<file path="src/rtl/fetch_sequencer_pkg.sv">
// Shared definitions for the fetch sequencer: state encoding, instruction-length
// prefix and the opcodes the control decoder also relies on.
package fetch_sequencer_pkg;

    localparam logic [2:0] ST_IDLE     = 3'd0;
    localparam logic [2:0] ST_FETCH_LO = 3'd1;
    localparam logic [2:0] ST_FETCH_HI = 3'd2;
    localparam logic [2:0] ST_EXEC     = 3'd3;
    localparam logic [2:0] ST_MEM      = 3'd4;
    localparam logic [2:0] ST_SYS      = 3'd5;

    typedef enum logic [2:0] {
        IDLE     = ST_IDLE,
        FETCH_LO = ST_FETCH_LO,
        FETCH_HI = ST_FETCH_HI,
        EXEC     = ST_EXEC,
        MEM      = ST_MEM,
        SYS      = ST_SYS
    } state_t;

    localparam logic [1:0] TWO_BYTE_PREFIX = 2'b11;

    localparam logic [4:0] OP_SW = 5'b11100;
    localparam logic [4:0] OP_LW = 5'b11110;
    localparam logic [4:0] OP_JR = 5'b11010;

    // A first byte carrying the prefix in its top two bits needs a second byte.
    function automatic logic isTwoByte(input logic [7:0] lo);
        return lo[7:6] == TWO_BYTE_PREFIX;
    endfunction

endpackage

</file>
<file path="src/rtl/fetch_sequencer_if.sv">
// Bundle of memory-port, decoder and datapath signals around the fetch sequencer.
// The master modport is the sequencer side; slave is the surrounding system.
interface fetch_sequencer_if #(
    parameter int ADDR_W = 8
);

    logic [ADDR_W-1:0] pc;
    logic [ADDR_W-1:0] mem_addr;
    logic              mem_rd;
    logic              mem_wr;
    logic [7:0]        mem_wdata;
    logic [7:0]        mem_rdata;
    logic              mem_ready;
    logic              MemRead;
    logic              MemWrite;
    logic              Syscalls;
    logic [ADDR_W-1:0] data_addr;
    logic [7:0]        data_wdata;
    logic [15:0]       instr;
    logic              instr_valid;
    logic [1:0]        pc_step;
    logic [7:0]        data_rdata;
    logic              pc_en;
    logic              sys_req;
    logic              sys_ack;
    logic [15:0]       instr_count;

    modport master (
        input  pc, mem_rdata, mem_ready, MemRead, MemWrite, Syscalls,
               data_addr, data_wdata, sys_ack,
        output mem_addr, mem_rd, mem_wr, mem_wdata, instr, instr_valid,
               pc_step, data_rdata, pc_en, sys_req, instr_count
    );

    modport slave (
        output pc, mem_rdata, mem_ready, MemRead, MemWrite, Syscalls,
               data_addr, data_wdata, sys_ack,
        input  mem_addr, mem_rd, mem_wr, mem_wdata, instr, instr_valid,
               pc_step, data_rdata, pc_en, sys_req, instr_count
    );

endinterface

</file>
<file path="src/rtl/fetch_sequencer.sv">
// Multi-cycle fetch/execute sequencer sharing one byte-wide memory port between
// instruction fetch and lw/sw data accesses, with one commit pulse per instruction.
module fetch_sequencer
    import fetch_sequencer_pkg::*;
#(
    parameter int ADDR_W = 8
) (
    input  logic              clk,
    input  logic              reset,
    fetch_sequencer_if.master bus
);

    state_t            r_state;
    logic [7:0]        r_lo;
    logic [15:0]       r_instr;
    logic [1:0]        r_pcStep;
    logic [7:0]        r_dataRdata;
    logic [ADDR_W-1:0] r_dataAddr;
    logic [7:0]        r_dataWdata;
    logic              r_isStore;
    logic [15:0]       r_instrCount;

    logic              w_pcEn;
    logic [ADDR_W-1:0] w_memAddr;

    // Commit only when the instruction's last step completes; mem_ready and
    // sys_ack are ignored in every other state.
    always_comb begin
        w_pcEn = 1'b0;
        case (r_state)
            EXEC:    w_pcEn = !bus.MemWrite && !bus.MemRead && !bus.Syscalls;
            MEM:     w_pcEn = bus.mem_ready;
            SYS:     w_pcEn = bus.sys_ack;
            default: w_pcEn = 1'b0;
        endcase
    end

    // Fetch addresses follow pc live so a PC update at commit is seen at once.
    always_comb begin
        w_memAddr = r_dataAddr;
        case (r_state)
            FETCH_LO: w_memAddr = bus.pc;
            FETCH_HI: w_memAddr = bus.pc + ADDR_W'(1);
            default:  w_memAddr = r_dataAddr;
        endcase
    end

    always_ff @(posedge clk or posedge reset) begin
        if (reset) begin
            r_state      <= IDLE;
            r_lo         <= 8'h00;
            r_instr      <= 16'h0000;
            r_pcStep     <= 2'd1;
            r_dataRdata  <= 8'h00;
            r_dataAddr   <= '0;
            r_dataWdata  <= 8'h00;
            r_isStore    <= 1'b0;
            r_instrCount <= 16'h0000;
        end else begin
            case (r_state)
                IDLE: r_state <= FETCH_LO;
                FETCH_LO: begin
                    if (bus.mem_ready) begin
                        r_lo <= bus.mem_rdata;
                        if (isTwoByte(bus.mem_rdata)) begin
                            r_state <= FETCH_HI;
                        end else begin
                            r_instr  <= {8'h00, bus.mem_rdata};
                            r_pcStep <= 2'd1;
                            r_state  <= EXEC;
                        end
                    end
                end
                FETCH_HI: begin
                    if (bus.mem_ready) begin
                        r_instr  <= {bus.mem_rdata, r_lo};
                        r_pcStep <= 2'd2;
                        r_state  <= EXEC;
                    end
                end
                EXEC: begin
                    if (bus.MemWrite || bus.MemRead) begin
                        r_dataAddr  <= bus.data_addr;
                        r_dataWdata <= bus.data_wdata;
                        r_isStore   <= bus.MemWrite;
                        r_state     <= MEM;
                    end else if (bus.Syscalls) begin
                        r_state <= SYS;
                    end else begin
                        r_state <= FETCH_LO;
                    end
                end
                MEM: begin
                    if (bus.mem_ready) begin
                        if (!r_isStore) begin
                            r_dataRdata <= bus.mem_rdata;
                        end
                        r_state <= FETCH_LO;
                    end
                end
                SYS: begin
                    if (bus.sys_ack) begin
                        r_state <= FETCH_LO;
                    end
                end
                default: r_state <= IDLE;
            endcase

            if (w_pcEn) begin
                r_instrCount <= r_instrCount + 16'd1;
            end
        end
    end

    assign bus.mem_addr    = w_memAddr;
    assign bus.mem_rd      = (r_state == FETCH_LO) || (r_state == FETCH_HI) ||
                             ((r_state == MEM) && !r_isStore);
    assign bus.mem_wr      = (r_state == MEM) && r_isStore;
    assign bus.mem_wdata   = r_dataWdata;
    assign bus.instr       = r_instr;
    assign bus.instr_valid = (r_state == EXEC);
    assign bus.pc_step     = r_pcStep;
    assign bus.data_rdata  = r_dataRdata;
    assign bus.pc_en       = w_pcEn;
    assign bus.sys_req     = (r_state == SYS);
    assign bus.instr_count = r_instrCount;

endmodule

</file>
<file path="src/flat_wrapper.sv">
// flat-port wrapper written by rule: the top's interface ports become plain ports
module fetch_sequencer_flat import fetch_sequencer_pkg::*;
#(
    parameter int ADDR_W = 8
)
  (clk, reset, bus_pc, bus_mem_rdata, bus_mem_ready, bus_MemRead, bus_MemWrite, bus_Syscalls, bus_data_addr, bus_data_wdata, bus_sys_ack, bus_mem_addr, bus_mem_rd, bus_mem_wr, bus_mem_wdata, bus_instr, bus_instr_valid, bus_pc_step, bus_data_rdata, bus_pc_en, bus_sys_req, bus_instr_count);
  fetch_sequencer_if #(.ADDR_W(ADDR_W)) bus_i ();
  input  logic clk;
  input  logic reset;
  input wire logic [$bits(bus_i.pc)-1:0] bus_pc;
  input wire logic [$bits(bus_i.mem_rdata)-1:0] bus_mem_rdata;
  input wire logic [$bits(bus_i.mem_ready)-1:0] bus_mem_ready;
  input wire logic [$bits(bus_i.MemRead)-1:0] bus_MemRead;
  input wire logic [$bits(bus_i.MemWrite)-1:0] bus_MemWrite;
  input wire logic [$bits(bus_i.Syscalls)-1:0] bus_Syscalls;
  input wire logic [$bits(bus_i.data_addr)-1:0] bus_data_addr;
  input wire logic [$bits(bus_i.data_wdata)-1:0] bus_data_wdata;
  input wire logic [$bits(bus_i.sys_ack)-1:0] bus_sys_ack;
  output wire logic [$bits(bus_i.mem_addr)-1:0] bus_mem_addr;
  output wire logic [$bits(bus_i.mem_rd)-1:0] bus_mem_rd;
  output wire logic [$bits(bus_i.mem_wr)-1:0] bus_mem_wr;
  output wire logic [$bits(bus_i.mem_wdata)-1:0] bus_mem_wdata;
  output wire logic [$bits(bus_i.instr)-1:0] bus_instr;
  output wire logic [$bits(bus_i.instr_valid)-1:0] bus_instr_valid;
  output wire logic [$bits(bus_i.pc_step)-1:0] bus_pc_step;
  output wire logic [$bits(bus_i.data_rdata)-1:0] bus_data_rdata;
  output wire logic [$bits(bus_i.pc_en)-1:0] bus_pc_en;
  output wire logic [$bits(bus_i.sys_req)-1:0] bus_sys_req;
  output wire logic [$bits(bus_i.instr_count)-1:0] bus_instr_count;
  assign bus_i.pc = bus_pc;
  assign bus_i.mem_rdata = bus_mem_rdata;
  assign bus_i.mem_ready = bus_mem_ready;
  assign bus_i.MemRead = bus_MemRead;
  assign bus_i.MemWrite = bus_MemWrite;
  assign bus_i.Syscalls = bus_Syscalls;
  assign bus_i.data_addr = bus_data_addr;
  assign bus_i.data_wdata = bus_data_wdata;
  assign bus_i.sys_ack = bus_sys_ack;
  assign bus_mem_addr = bus_i.mem_addr;
  assign bus_mem_rd = bus_i.mem_rd;
  assign bus_mem_wr = bus_i.mem_wr;
  assign bus_mem_wdata = bus_i.mem_wdata;
  assign bus_instr = bus_i.instr;
  assign bus_instr_valid = bus_i.instr_valid;
  assign bus_pc_step = bus_i.pc_step;
  assign bus_data_rdata = bus_i.data_rdata;
  assign bus_pc_en = bus_i.pc_en;
  assign bus_sys_req = bus_i.sys_req;
  assign bus_instr_count = bus_i.instr_count;
  fetch_sequencer #(.ADDR_W(ADDR_W)) u_core (.clk(clk), .reset(reset), .bus(bus_i));
endmodule
</file>
<file path="config.mk">
export PLATFORM = asap7
export DESIGN_NAME = fetch_sequencer_flat
export DESIGN_NICKNAME = d
export VERILOG_FILES = /design/src/rtl/fetch_sequencer_pkg.sv /design/src/rtl/fetch_sequencer_if.sv /design/src/rtl/fetch_sequencer.sv /design/src/flat_wrapper.sv
export SDC_FILE = /design/constraint.sdc
export NUM_CORES = 1
export LEC_CHECK = 0
export BUFFER_PORTS_ARGS = -buffer_cell BUFx4_ASAP7_75t_R
export CAP_MARGIN = 15
export CORE_MARGIN = 1.2
export CORE_UTILIZATION = 59
export CORNER = BC
export CTS_BUF_LIST = BUFx8_ASAP7_75t_R BUFx16f_ASAP7_75t_R
export DETAILED_ROUTE_END_ITERATION = 10
export GPL_ROUTABILITY_DRIVEN = 0
export PLACE_DENSITY = 0.89
export SKIP_LAST_GASP = 1
export SLEW_MARGIN = 20
export SYNTH_ARGS = -nofsm -noshare
export SYNTH_HDL_FRONTEND = slang
export SYNTH_SLANG_ARGS = --single-unit
export TNS_END_PERCENT = 10
</file>
<file path="constraint.sdc">
# times in ps, capacitances in fF
create_clock -name clk -period 390 [get_ports clk]
set_input_delay 78 -clock clk [delete_from_list [all_inputs] [get_ports clk]]
set_output_delay 78 -clock clk [all_outputs]
set_load 0.5 [all_outputs]
</file>
Yosys cells after proc, flatten, opt, wreduce, memory -nomap -nowiden
Index checks and enable logic that the tools add are counted.
Word-level totals
  flip-flop bits (word level): 70
  output and inout port bits: 63
  logic and storage cells: 59
Cells by class
  add/subtract/negate cells: 2
  equal/unequal tests: 11
  mux-type cells: 18
  bitwise logic cells: 1
  reductions and logical operators: 18
Operators by type and width (count)
  2-to-1 mux 16 bit: 3
  case mux 16 bit (2 select lines): 1
  2-to-1 mux 3 bit: 6
  case mux 3 bit (6 select lines): 1
  adder 16 x 1 -> 16 bit, second input constant: 1
  case mux 8 bit (2 select lines): 1
  != test 2 bit, second input constant: 5
  adder 8 x 1 -> 8 bit, second input constant: 1
  AND reduction 4 bit: 2
  == test 3 x 2 -> 1 bit, second input constant: 2
  == test 3 bit, second input constant: 2
  2-to-1 mux 2 bit: 3
  logical AND 1 bit: 4
  logical NOT 1 bit: 4
  case mux 2 bit (2 select lines): 1
  AND reduction 2 bit: 2
  == test 3 x 1 -> 1 bit, second input constant: 1
  logical NOT 3 bit: 1
  logical OR 1 bit: 3
  case mux 1 bit (3 select lines): 1
  AND reduction 3 bit: 1
  == test 2 bit, second input constant: 1
  nonzero test 2 bit: 1
  2-to-1 mux 1 bit: 1
  NOT 1 bit: 1

Depth between registers and ports, before layout
Gate-level depths: netlist of the first run.
  depth after elaboration: 4
  depth in mapped cells: 7
  mapped depth without buffers: 5

Least setup slack after synthesis of the first run
No wires, ideal clock.
  path type: input to output
  start: in bus_pc[3]
  end: out bus_mem_addr[7]
  arrival: 175.7 ps
  data required time: 312.0 ps
  slack: 136.3 ps
  cell stages on the path: 5
  path buffers: 0
  cells stage by stage: AND4x1 > AND3x1 > NAND2x1 > AO21x1 > AO221x1
Between the ends
  cells in the longest elaborated chain, start to end: 2
Ends and longest elaborated chain
  start, declared: line flat_wrapper.sv:10  | input wire logic [$bits(bus_i.pc)-1:0] bus_pc;
  adder 8 x 1 -> 8 bit: line fetch_sequencer.sv:43  | FETCH_HI: w_memAddr = bus.pc + ADDR_W'(1);
  case mux 8 bit (2 select lines): line fetch_sequencer.sv:41  | case (r_state)
  end, declared: line flat_wrapper.sv:19  | output wire logic [$bits(bus_i.mem_addr)-1:0] bus_mem_addr;
No other way between the ends.

Final worst setup path of the first run
  start: reg u_core.r_state[1]
  end: out bus_mem_addr[6]
Between the ends
  cells in the longest elaborated chain, start to end: 2
  elaborated cells between the ends (all ways): 3
  those cells by class: eq/ne: 2; mux: 1
Ends and longest elaborated chain
  start, declared: line fetch_sequencer.sv:13  | state_t r_state;
  start signal, assigned: line fetch_sequencer.sv:50  | r_state <= IDLE;
  start signal, assigned: line fetch_sequencer.sv:61  | IDLE: r_state <= FETCH_LO;
  start signal, assigned: line fetch_sequencer.sv:66  | r_state <= FETCH_HI;
  == test 3 x 2 -> 1 bit / == test 3 x 1 -> 1 bit (equally long branches): line fetch_sequencer.sv:41
  case mux 8 bit (2 select lines) (*): line fetch_sequencer.sv:41
Mark *: on every way between the ends. The rest lies on a longest branch, timed or not.

==> results of run 1 <==
==> area by class of cell <==
type                       count  share of cell area
clock buffer                  10              0.0251
clock inverter                 6             0.00649
inverter                      74              0.0467
multi-input combinational    215               0.318
sequential                    70               0.381
tap                           68              0.0285
tie                           70              0.0440
timing repair buffer         103               0.151
==> final timing paths <==
kind                                       start  slack [ps]  cells after the start                   endpoint
setup / recovery               u_core.r_state[1]          15                      6            bus_mem_addr[6]
hold / removal             u_core.bus.pc_step[0]          42                      1      u_core.bus.pc_step[0]
setup reg to reg               u_core.r_state[1]          68                      5        u_core.bus.instr[3]
hold reg to reg            u_core.bus.pc_step[0]          42                      1      u_core.bus.pc_step[0]
max in group asynchronous                  reset         234                      3        u_core.bus.instr[3]
min in group asynchronous                  reset          78                      2  u_core.bus.instr_count[5]
==> worst reg2reg max path, stage by stage (launching register included) <==
cell and delay (ps):
DFFASRHQNx1 68, INVx1 28, AND3x1 49, BUFx3 48, OAI21x1 76, OA21x2 41
==> power groups by stage <==
stage / registers (mW) / logic (mW) / clock network, mW
floorplan: 0.508 / 0.493 / 0
global placement: 0.529 / 0.702 / 0
detailed placement: 0.531 / 0.715 / 0
CTS: 0.525 / 0.717 / 0.230
global route: 0.533 / 0.747 / 0.239
finish: 0.526 / 0.715 / 0.228
==> sequential cells by signal, indices dropped and copies added (netlist names) <==
register                cells
u_core.bus.instr           16
u_core.bus.instr_count     16
u_core.bus.pc_step          2
u_core.r_dataAddr           8
u_core.r_lo                 8
u_core.bus.data_rdata       8
u_core.r_isStore            1
u_core.bus.mem_wdata        8
u_core.r_state              3
==> metal layers <==
layer | wire length, um | vias to the layer above | track usage
M7 | 0 | - | 0
M6 | 0 | 0 | 0
M5 | 75 | 0 | 0.0340
M4 | 127 | 78 | 0.0412
M3 | 550 | 310 | 0.199
M2 | 346 | 2084 | 0.201
M1 | - | 1487 | -
==> stage by stage <==
stage               instances  hold slack, ps  utilization  setup WS [ps]  area [um2]
floorplan                 452            39.3            -            128        56.9
global placement          600            40.9        0.773           72.8        67.4
detailed placement        600            41.3        0.773           64.5        67.4
CTS                       616            41.5        0.798           21.5        69.6
global route              616            42.4        0.798           7.73        69.6
finish                    616            41.7        0.798           15.5        69.6
==> layout by cell type (no fill, tap or decap), types with 4 or more instances in the layout <==
cell type / count
XNOR2x1: 9
NAND2x1: 35
AND2x2: 4
AND4x1: 6
OR3x1: 5
OR4x1: 4
AO21x1: 44
INVx1: 75
AO32x1: 5
OA21x2: 52
BUFx8: 10
XNOR2x2: 6
DFFASRHQNx1: 70
AND3x1: 15
TIEHIx1: 70
OR4x2: 5
BUFx4: 101
==> logic make-up after synthesis <==
| group | after synthesis | share of synthesized area |
|---|---|---|
| simple gates | 87 | 0.152 |
| buf+inv | 97 | 0.0956 |
| compound gates | 113 | 0.211 |
| flops | 70 | 0.493 |
| other cells | 1 | 0.000812 |
| xor+xnor | 15 | 0.0471 |
==> flow_metrics.env, run 1 <==
export IMPL_status="finished, final reports clean"
export IMPL_initial_core_util=0.617
export IMPL_worst_ep_required_time_ps=312
export IMPL_clk_latency_ps=40
export IMPL_seqCellArea_um2=26.5
export IMPL_grt_pass1_wl_mm=1.79
export IMPL_wl_per_cell_um=1.79
export IMPL_via_count=3959
export IMPL_path_class="flop to output pin"
export IMPL_switching_share=0.315
export IMPL_hold_violations=0
export IMPL_cts_reportedPaths_clkPinSlew_ps=13
export IMPL_p_per_area_nw_per_um2=21100
export IMPL_layout_worst_path_cycle_share=0.960
export IMPL_cts_htree_levels=3
export IMPL_drive_gt1_frac=0.352
export IMPL_yosysMostFrequentCell="INVx1"
export IMPL_io_pins=102
export IMPL_clockBufferDepth=2
export IMPL_cts_repair_resize_count=0
export IMPL_vias_per_cell=6.43
export IMPL_crit_family="simple AND/OR/NAND/NOR gates"
export IMPL_syn_to_final_growth_pct=29.3
export IMPL_ys_async_sr_fraction=1.00
export IMPL_cts_made_buffers=9
export IMPL_port_buffers=101
export IMPL_skew_ps=2.59
export IMPL_dp_hpwl_um=832
export IMPL_synth_cells=383
export IMPL_rows=34
export IMPL_cts_tree="built"
export IMPL_finalSetupViolations=0
export IMPL_cap_viol_max_count=0
export IMPL_yosys_top_cells_area="DFFASRHQNx1 49%, OA21x2 9.9%, AO21x1 7.1%"
export IMPL_p_switching_mw=0.463
export IMPL_critPathSlowestCell="DFFASRHQNx1"
export IMPL_clock_root_buffer="BUFx8"
export IMPL_ctsHoldBuffers=0
export IMPL_layout_nets=582
export IMPL_postCtsSetupRepairBufs=0
export IMPL_tns_ps=0
export IMPL_cp_end_kind="output pin"
export IMPL_crit_buf_inv=2
export IMPL_die_x_um=12.0
export IMPL_drt_wl_total_mm=1.10
export IMPL_drt_pass1_iter_count=4
export IMPL_syn_area_um2=53.9
export IMPL_track_usage=0.0969
export IMPL_die_area_um2=143
export IMPL_worstSetupStartpointType="flop"
export IMPL_slew_viol_final=0
export IMPL_num_antenna_cells=0
export IMPL_drtIter0Drc=81
export IMPL_synth_seq_cells=70
export IMPL_synth_area_per_cell_um2=0.141
export IMPL_crit_fanout=18
export IMPL_timing_fmax_ghz=2.67
export IMPL_yosysUniqueCellTypes=32
export IMPL_max_vdd_ir_drop_v=0.00676
export IMPL_die_h_um=12.0
export IMPL_p_clk_frac=0.155
export IMPL_multi_input_area_um2=22.1
export IMPL_ys_seq_area_frac=0.493
export IMPL_grt_overflow=0
export IMPL_power_total_mw=1.47
export IMPL_nFillCells=418
export IMPL_maxSlewHeadroom=0.482
export IMPL_cts_sinks=70
export IMPL_max_stage_delay_ps=67
export IMPL_power_frac_seq=0.358
export IMPL_yosys_area_top_type="DFFASRHQNx1"
export IMPL_synth_common_cells="74 x INVx1, 70 x DFFASRHQNx1, 52 x OA21x2"
export IMPL_drc_errors=0
export IMPL_path_cells="INVx1 -> AND3x1 -> NOR2x1 -> AO32x1 -> AO21x1 -> BUFx4"
export IMPL_min_path_type="flop to flop"
export IMPL_netlist_area_leader_share=0.493
export IMPL_grt_pass1_vias=3833
export IMPL_rsz0062_at_grt="no"
export IMPL_power_internal_mw=1.01
export IMPL_ant_nets=0
export IMPL_p_leak_nw=35.9
export IMPL_critPathArrivalTime_ps=297
export IMPL_worst_pin_slew_ps=166
export IMPL_grt_max_degree=51
export IMPL_core_um2=87.2
export IMPL_pwr_share_comb=0.487
export IMPL_ys_flop_type="DFFASRHQNx1"
export IMPL_min_period_ps=375
export IMPL_ys_warn_count=1
Note: power is estimated with default switching activity, not from simulation.
==> run 2, diff against run 1 <==
--- a/config.mk
+++ b/config.mk
@@ -13,10 +13,10 @@
 export CTS_BUF_LIST = BUFx8_ASAP7_75t_R BUFx16f_ASAP7_75t_R
 export DETAILED_ROUTE_END_ITERATION = 10
 export GPL_ROUTABILITY_DRIVEN = 0
+export MAX_ROUTING_LAYER = M5
 export PLACE_DENSITY = 0.89
 export SKIP_LAST_GASP = 1
 export SLEW_MARGIN = 20
 export SYNTH_ARGS = -nofsm -noshare
 export SYNTH_HDL_FRONTEND = slang
 export SYNTH_SLANG_ARGS = --single-unit
-export TNS_END_PERCENT = 10
==> flow_metrics.env, run 2 (synthesized netlist as in run 1, its figures left out) <==
export IMPL_port_buffers=101
export IMPL_route_m3_wl_um=549
export IMPL_cts_made_buffers=9
export IMPL_drt_wl_total_mm=1.09
export IMPL_grt_pass1_vias=3822
export IMPL_maxSlewHeadroom=0.457
export IMPL_power_frac_seq=0.354
export IMPL_track_usage=0.127
export IMPL_p_per_area_nw_per_um2=21200
export IMPL_drtIter0Drc=135
export IMPL_crit_fanout=18
export IMPL_rsz0062_at_grt="no"
export IMPL_cts_sinks=70
export IMPL_seqCellArea_um2=26.5
export IMPL_layout_nets=582
export IMPL_min_path_type="flop to flop"
export IMPL_wl_per_cell_um=1.76
export IMPL_cts_htree_levels=3
export IMPL_drive_gt1_frac=0.356
export IMPL_num_antenna_cells=0
export IMPL_clock_root_buffer="BUFx8"
export IMPL_crit_buf_inv=2
export IMPL_path_class="flop to output pin"
export IMPL_core_um2=87.2
export IMPL_io_pins=102
export IMPL_worst_ep_required_time_ps=312
export IMPL_hold_violations=0
export IMPL_critPathSlowestCell="DFFASRHQNx1"
export IMPL_die_area_um2=143
export IMPL_multi_input_area_um2=22.1
export IMPL_layout_worst_path_cycle_share=0.956
export IMPL_dr_wl_m4_um=112
export IMPL_m2Wirelength_um=355
export IMPL_ctsHoldBuffers=0
export IMPL_ant_nets=0
export IMPL_worst_pin_slew_ps=174
export IMPL_p_switching_mw=0.466
export IMPL_cp_end_kind="output pin"
export IMPL_dp_hpwl_um=812
export IMPL_cap_viol_max_count=0
export IMPL_finalSetupViolations=0
export IMPL_postCtsSetupRepairBufs=0
export IMPL_min_period_ps=373
export IMPL_clockBufferDepth=2
export IMPL_syn_to_final_growth_pct=30.1
export IMPL_cts_tree="built"
export IMPL_worst_slack_ps=17.1
export IMPL_die_h_um=12.0
export IMPL_switching_share=0.314
export IMPL_worstSetupStartpointType="flop"
export IMPL_cts_reportedPaths_clkPinSlew_ps=12
export IMPL_crit_family="simple AND/OR/NAND/NOR gates"
export IMPL_grt_pass1_wl_mm=1.78
export IMPL_path_cells="INVx1 -> AND3x1 -> NOR2x1 -> AO32x1 -> AO21x1 -> BUFx4"
export IMPL_grt_overflow=0
export IMPL_drc_errors=0
export IMPL_tns_ps=0
export IMPL_max_stage_delay_ps=67
export IMPL_via_count=3999
export IMPL_nFillCells=417
export IMPL_p_clk_frac=0.166
export IMPL_p_leak_nw=36.1
export IMPL_layout_commonest_cell="BUFx4"
export IMPL_vias_per_cell=6.49
export IMPL_rows=34
export IMPL_dp_slack_ps=66.1
export IMPL_cts_repair_resize_count=0
export IMPL_pwr_share_comb=0.480
export IMPL_die_x_um=12.0
export IMPL_mostFrequentLayoutCells="101 x BUFx4, 73 x INVx1, 70 x DFFASRHQNx1, 70 x TIEHIx1, 52 x OA21x2"
export IMPL_power_internal_mw=1.02
export IMPL_skew_ps=2.80
export IMPL_drt_pass1_iter_count=4
export IMPL_clk_latency_ps=41
export IMPL_status="finished, final reports clean"
export IMPL_critPathArrivalTime_ps=295
export IMPL_timing_fmax_ghz=2.68
export IMPL_initial_core_util=0.617
export IMPL_grt_max_degree=51
export IMPL_max_vdd_ir_drop_v=0.00580
export IMPL_slew_viol_final=0
[run 2: stage by stage]
stage / area (um2) / hold WS, ps / power (mW) / utilization / cells
floorplan: 56.9 / 39.3 / 1.00 / - / 452
global placement: 67.4 / 40.9 / 1.23 / 0.773 / 600
detailed placement: 67.4 / 41.6 / 1.24 / 0.773 / 600
CTS: 70.1 / 41.9 / 1.49 / 0.803 / 616
global route: 70.1 / 42.7 / 1.53 / 0.803 / 616
finish: 70.1 / 42.1 / 1.48 / 0.803 / 616
[run 2: routing by layer]
metal	global-route usage	share of wire	vias up
M5	0.0372	0.064	0
M7	-	0	-
M6	-	0	0
M1	-	-	1486
M3	0.198	0.51	292
M4	0.0312	0.10	77
M2	0.211	0.33	2144
[run 2: final timing paths]
path	startpoint	to	slack (ps)	cells past startpoint
max	u_core.r_state[1]	bus_mem_addr[6]	17	6
min	u_core.bus.pc_step[0]	u_core.bus.pc_step[0]	42	1
max reg2reg	u_core.r_state[1]	u_core.bus.instr[1]	66	5
min reg2reg	u_core.bus.pc_step[0]	u_core.bus.pc_step[0]	42	1
max in group asynchronous	reset	u_core.bus.instr[0]	238	3
min in group asynchronous	reset	u_core.bus.instr_count[7]	74	2
[run 2: layout make-up]
type	instances	share of cell area
clock inverter	5	0.00978
clock buffer	11	0.0275
tap	68	0.0283
timing repair buffer	103	0.150
sequential	70	0.379
multi-input combinational	215	0.316
inverter	74	0.0464
tie	70	0.0437
[run 2: power groups by stage]
stage               registers (mW)  logic [mW]  clock network, mW
finish                       0.525       0.712              0.246
CTS                          0.525       0.715              0.247
floorplan                    0.508       0.493                  0
global route                 0.533       0.745              0.258
global placement             0.529       0.702                  0
detailed placement           0.531       0.712                  0
==> run 3, diff against run 2 <==
--- a/config.mk
+++ b/config.mk
@@ -14,7 +14,7 @@
 export DETAILED_ROUTE_END_ITERATION = 10
 export GPL_ROUTABILITY_DRIVEN = 0
 export MAX_ROUTING_LAYER = M5
-export PLACE_DENSITY = 0.89
+export PLACE_DENSITY = 0.87
 export SKIP_LAST_GASP = 1
 export SLEW_MARGIN = 20
 export SYNTH_ARGS = -nofsm -noshare
==> flow_metrics.env, run 3 (synthesized netlist as in run 1, its figures left out) <==
export IMPL_status="finished, final reports clean"
export IMPL_dr_wl_m4_um=119
export IMPL_slew_viol_final=0
export IMPL_drive_gt1_frac=0.356
export IMPL_drc_errors=0
export IMPL_tns_ps=0
export IMPL_maxSlewHeadroom=0.458
export IMPL_grt_overflow=0
export IMPL_timing_fmax_ghz=2.71
export IMPL_core_um2=87.2
export IMPL_hold_violations=0
export IMPL_track_usage=0.126
export IMPL_cts_sinks=70
export IMPL_layout_commonest_cell="BUFx4"
export IMPL_finalSetupViolations=0
export IMPL_ant_nets=0
export IMPL_critPathArrivalTime_ps=290
export IMPL_m3_usage=0.192
export IMPL_cts_htree_levels=3
export IMPL_grt_pass1_vias=3802
export IMPL_die_x_um=12.0
export IMPL_layout_worst_path_cycle_share=0.945
export IMPL_hp_start="u_core.bus.instr_count[15]"
export IMPL_drt_pass1_iter_count=4
export IMPL_power_frac_seq=0.357
export IMPL_rows=34
export IMPL_cp_end_kind="output pin"
export IMPL_final_core_util=0.802
export IMPL_initial_core_util=0.617
export IMPL_power_internal_mw=1.01
export IMPL_m4_usage=0.0329
export IMPL_p_leak_nw=36.0
export IMPL_cts_repair_resize_count=0
export IMPL_syn_to_final_growth_pct=29.9
export IMPL_p_per_area_nw_per_um2=21100
export IMPL_dp_hpwl_um=811
export IMPL_grt_max_degree=52
export IMPL_skew_ps=2.51
export IMPL_r2r_start="u_core.r_state[1]"
export IMPL_worstSetupStartpointType="flop"
export IMPL_wl_per_cell_um=1.77
export IMPL_use_m2=0.213
export IMPL_mostFrequentLayoutCells="101 x BUFx4, 73 x INVx1, 70 x DFFASRHQNx1, 70 x TIEHIx1, 52 x OA21x2"
export IMPL_ctsHoldBuffers=0
export IMPL_clk_latency_ps=40
export IMPL_min_path_type="flop to flop"
export IMPL_rsz0062_at_grt="no"
export IMPL_path_class="flop to output pin"
export IMPL_nFillCells=469
export IMPL_grt_pass1_wl_mm=1.78
export IMPL_clockBufferDepth=2
export IMPL_cts_made_buffers=9
export IMPL_switching_share=0.317
export IMPL_worst_ep_required_time_ps=312
export IMPL_p_clk_frac=0.161
export IMPL_layout_nets=582
export IMPL_postCtsSetupRepairBufs=0
export IMPL_die_h_um=12.0
export IMPL_port_buffers=101
export IMPL_worst_pin_slew_ps=173
export IMPL_num_antenna_cells=0
export IMPL_min_period_ps=368
export IMPL_p_switching_mw=0.468
export IMPL_cts_tree="built"
export IMPL_drtIter0Drc=173
export IMPL_max_vdd_ir_drop_v=0.00628
export IMPL_m2Wirelength_um=363
export IMPL_cp_startpoint="u_core.r_state[1]"
export IMPL_io_pins=102
export IMPL_die_area_um2=143
export IMPL_cap_viol_max_count=0
export IMPL_cts_reportedPaths_clkPinSlew_ps=12
export IMPL_busiest_layer="M2"
export IMPL_route_m3_wl_um=539
export IMPL_pwr_share_comb=0.482
export IMPL_via_count=3960
export IMPL_clock_root_buffer="BUFx8"
export IMPL_crit_fanout=17
export IMPL_vias_per_cell=6.43
export IMPL_drt_wl_total_mm=1.09
==> run 3: critical path, stage by stage (launching register included) <==
cell and delay (ps):
DFFASRHQNx1 67, INVx1 30, AND3x1 53, NOR2x1 31, AO32x1 31, AO21x1 16
BUFx4 18
==> run 3: power by group through the flow <==
stage	registers (mW)	logic [mW]	clock network, mW
final	0.526	0.712	0.237
after global routing	0.533	0.744	0.247
after CTS	0.527	0.716	0.238
after detailed placement	0.533	0.713	0
after global placement	0.530	0.704	0
after floorplan	0.508	0.493	0
==> run 3: stage by stage <==
step | power (mW) | instances | hold WS [ps] | area [um2] | setup WS (ps)
final | 1.48 | 616 | 43.1 | 69.9 | 21.6
after global routing | 1.53 | 616 | 44.0 | 69.9 | 10.7
after CTS | 1.48 | 616 | 42.2 | 69.9 | 24.2
after detailed placement | 1.25 | 600 | 41.8 | 67.4 | 68.3
after global placement | 1.23 | 600 | 41.6 | 67.4 | 74.1
after floorplan | 1.00 | 452 | 39.3 | 56.9 | 128
==> run 3: routing by layer <==
metal,share of wire,up-vias
M2,0.33,2116
M3,0.49,280
M4,0.11,75
M7,0,-
M5,0.064,0
M6,0,0
M1,-,1489
==> run 3: path summary, 6_finish.rpt <==
path / slack, ps / cells past startpoint / end
min: 43 / 2 / u_core.bus.instr_count[15]
max: 22 / 6 / bus_mem_addr[6]
min reg2reg: 43 / 2 / u_core.bus.instr_count[15]
max in group asynchronous: 232 / 3 / u_core.bus.instr_count[13]
min in group asynchronous: 74 / 2 / u_core.bus.instr[8]
max reg2reg: 58 / 5 / u_core.bus.instr[0]
==> run 3: area by class of cell <==
| type | instances | area, um2 | area share |
|---|---|---|---|
| Tap cell | 68 | 1.98 | 0.0284 |
| Timing Repair Buffer | 103 | 10.5 | 0.150 |
| Sequential cell | 70 | 26.5 | 0.379 |
| Clock inverter | 6 | 0.744 | 0.0106 |
| Tie cell | 70 | 3.06 | 0.0438 |
| Inverter | 74 | 3.25 | 0.0465 |
| Clock buffer | 10 | 1.75 | 0.0250 |
| Multi-Input combinational cell | 215 | 22.1 | 0.316 |
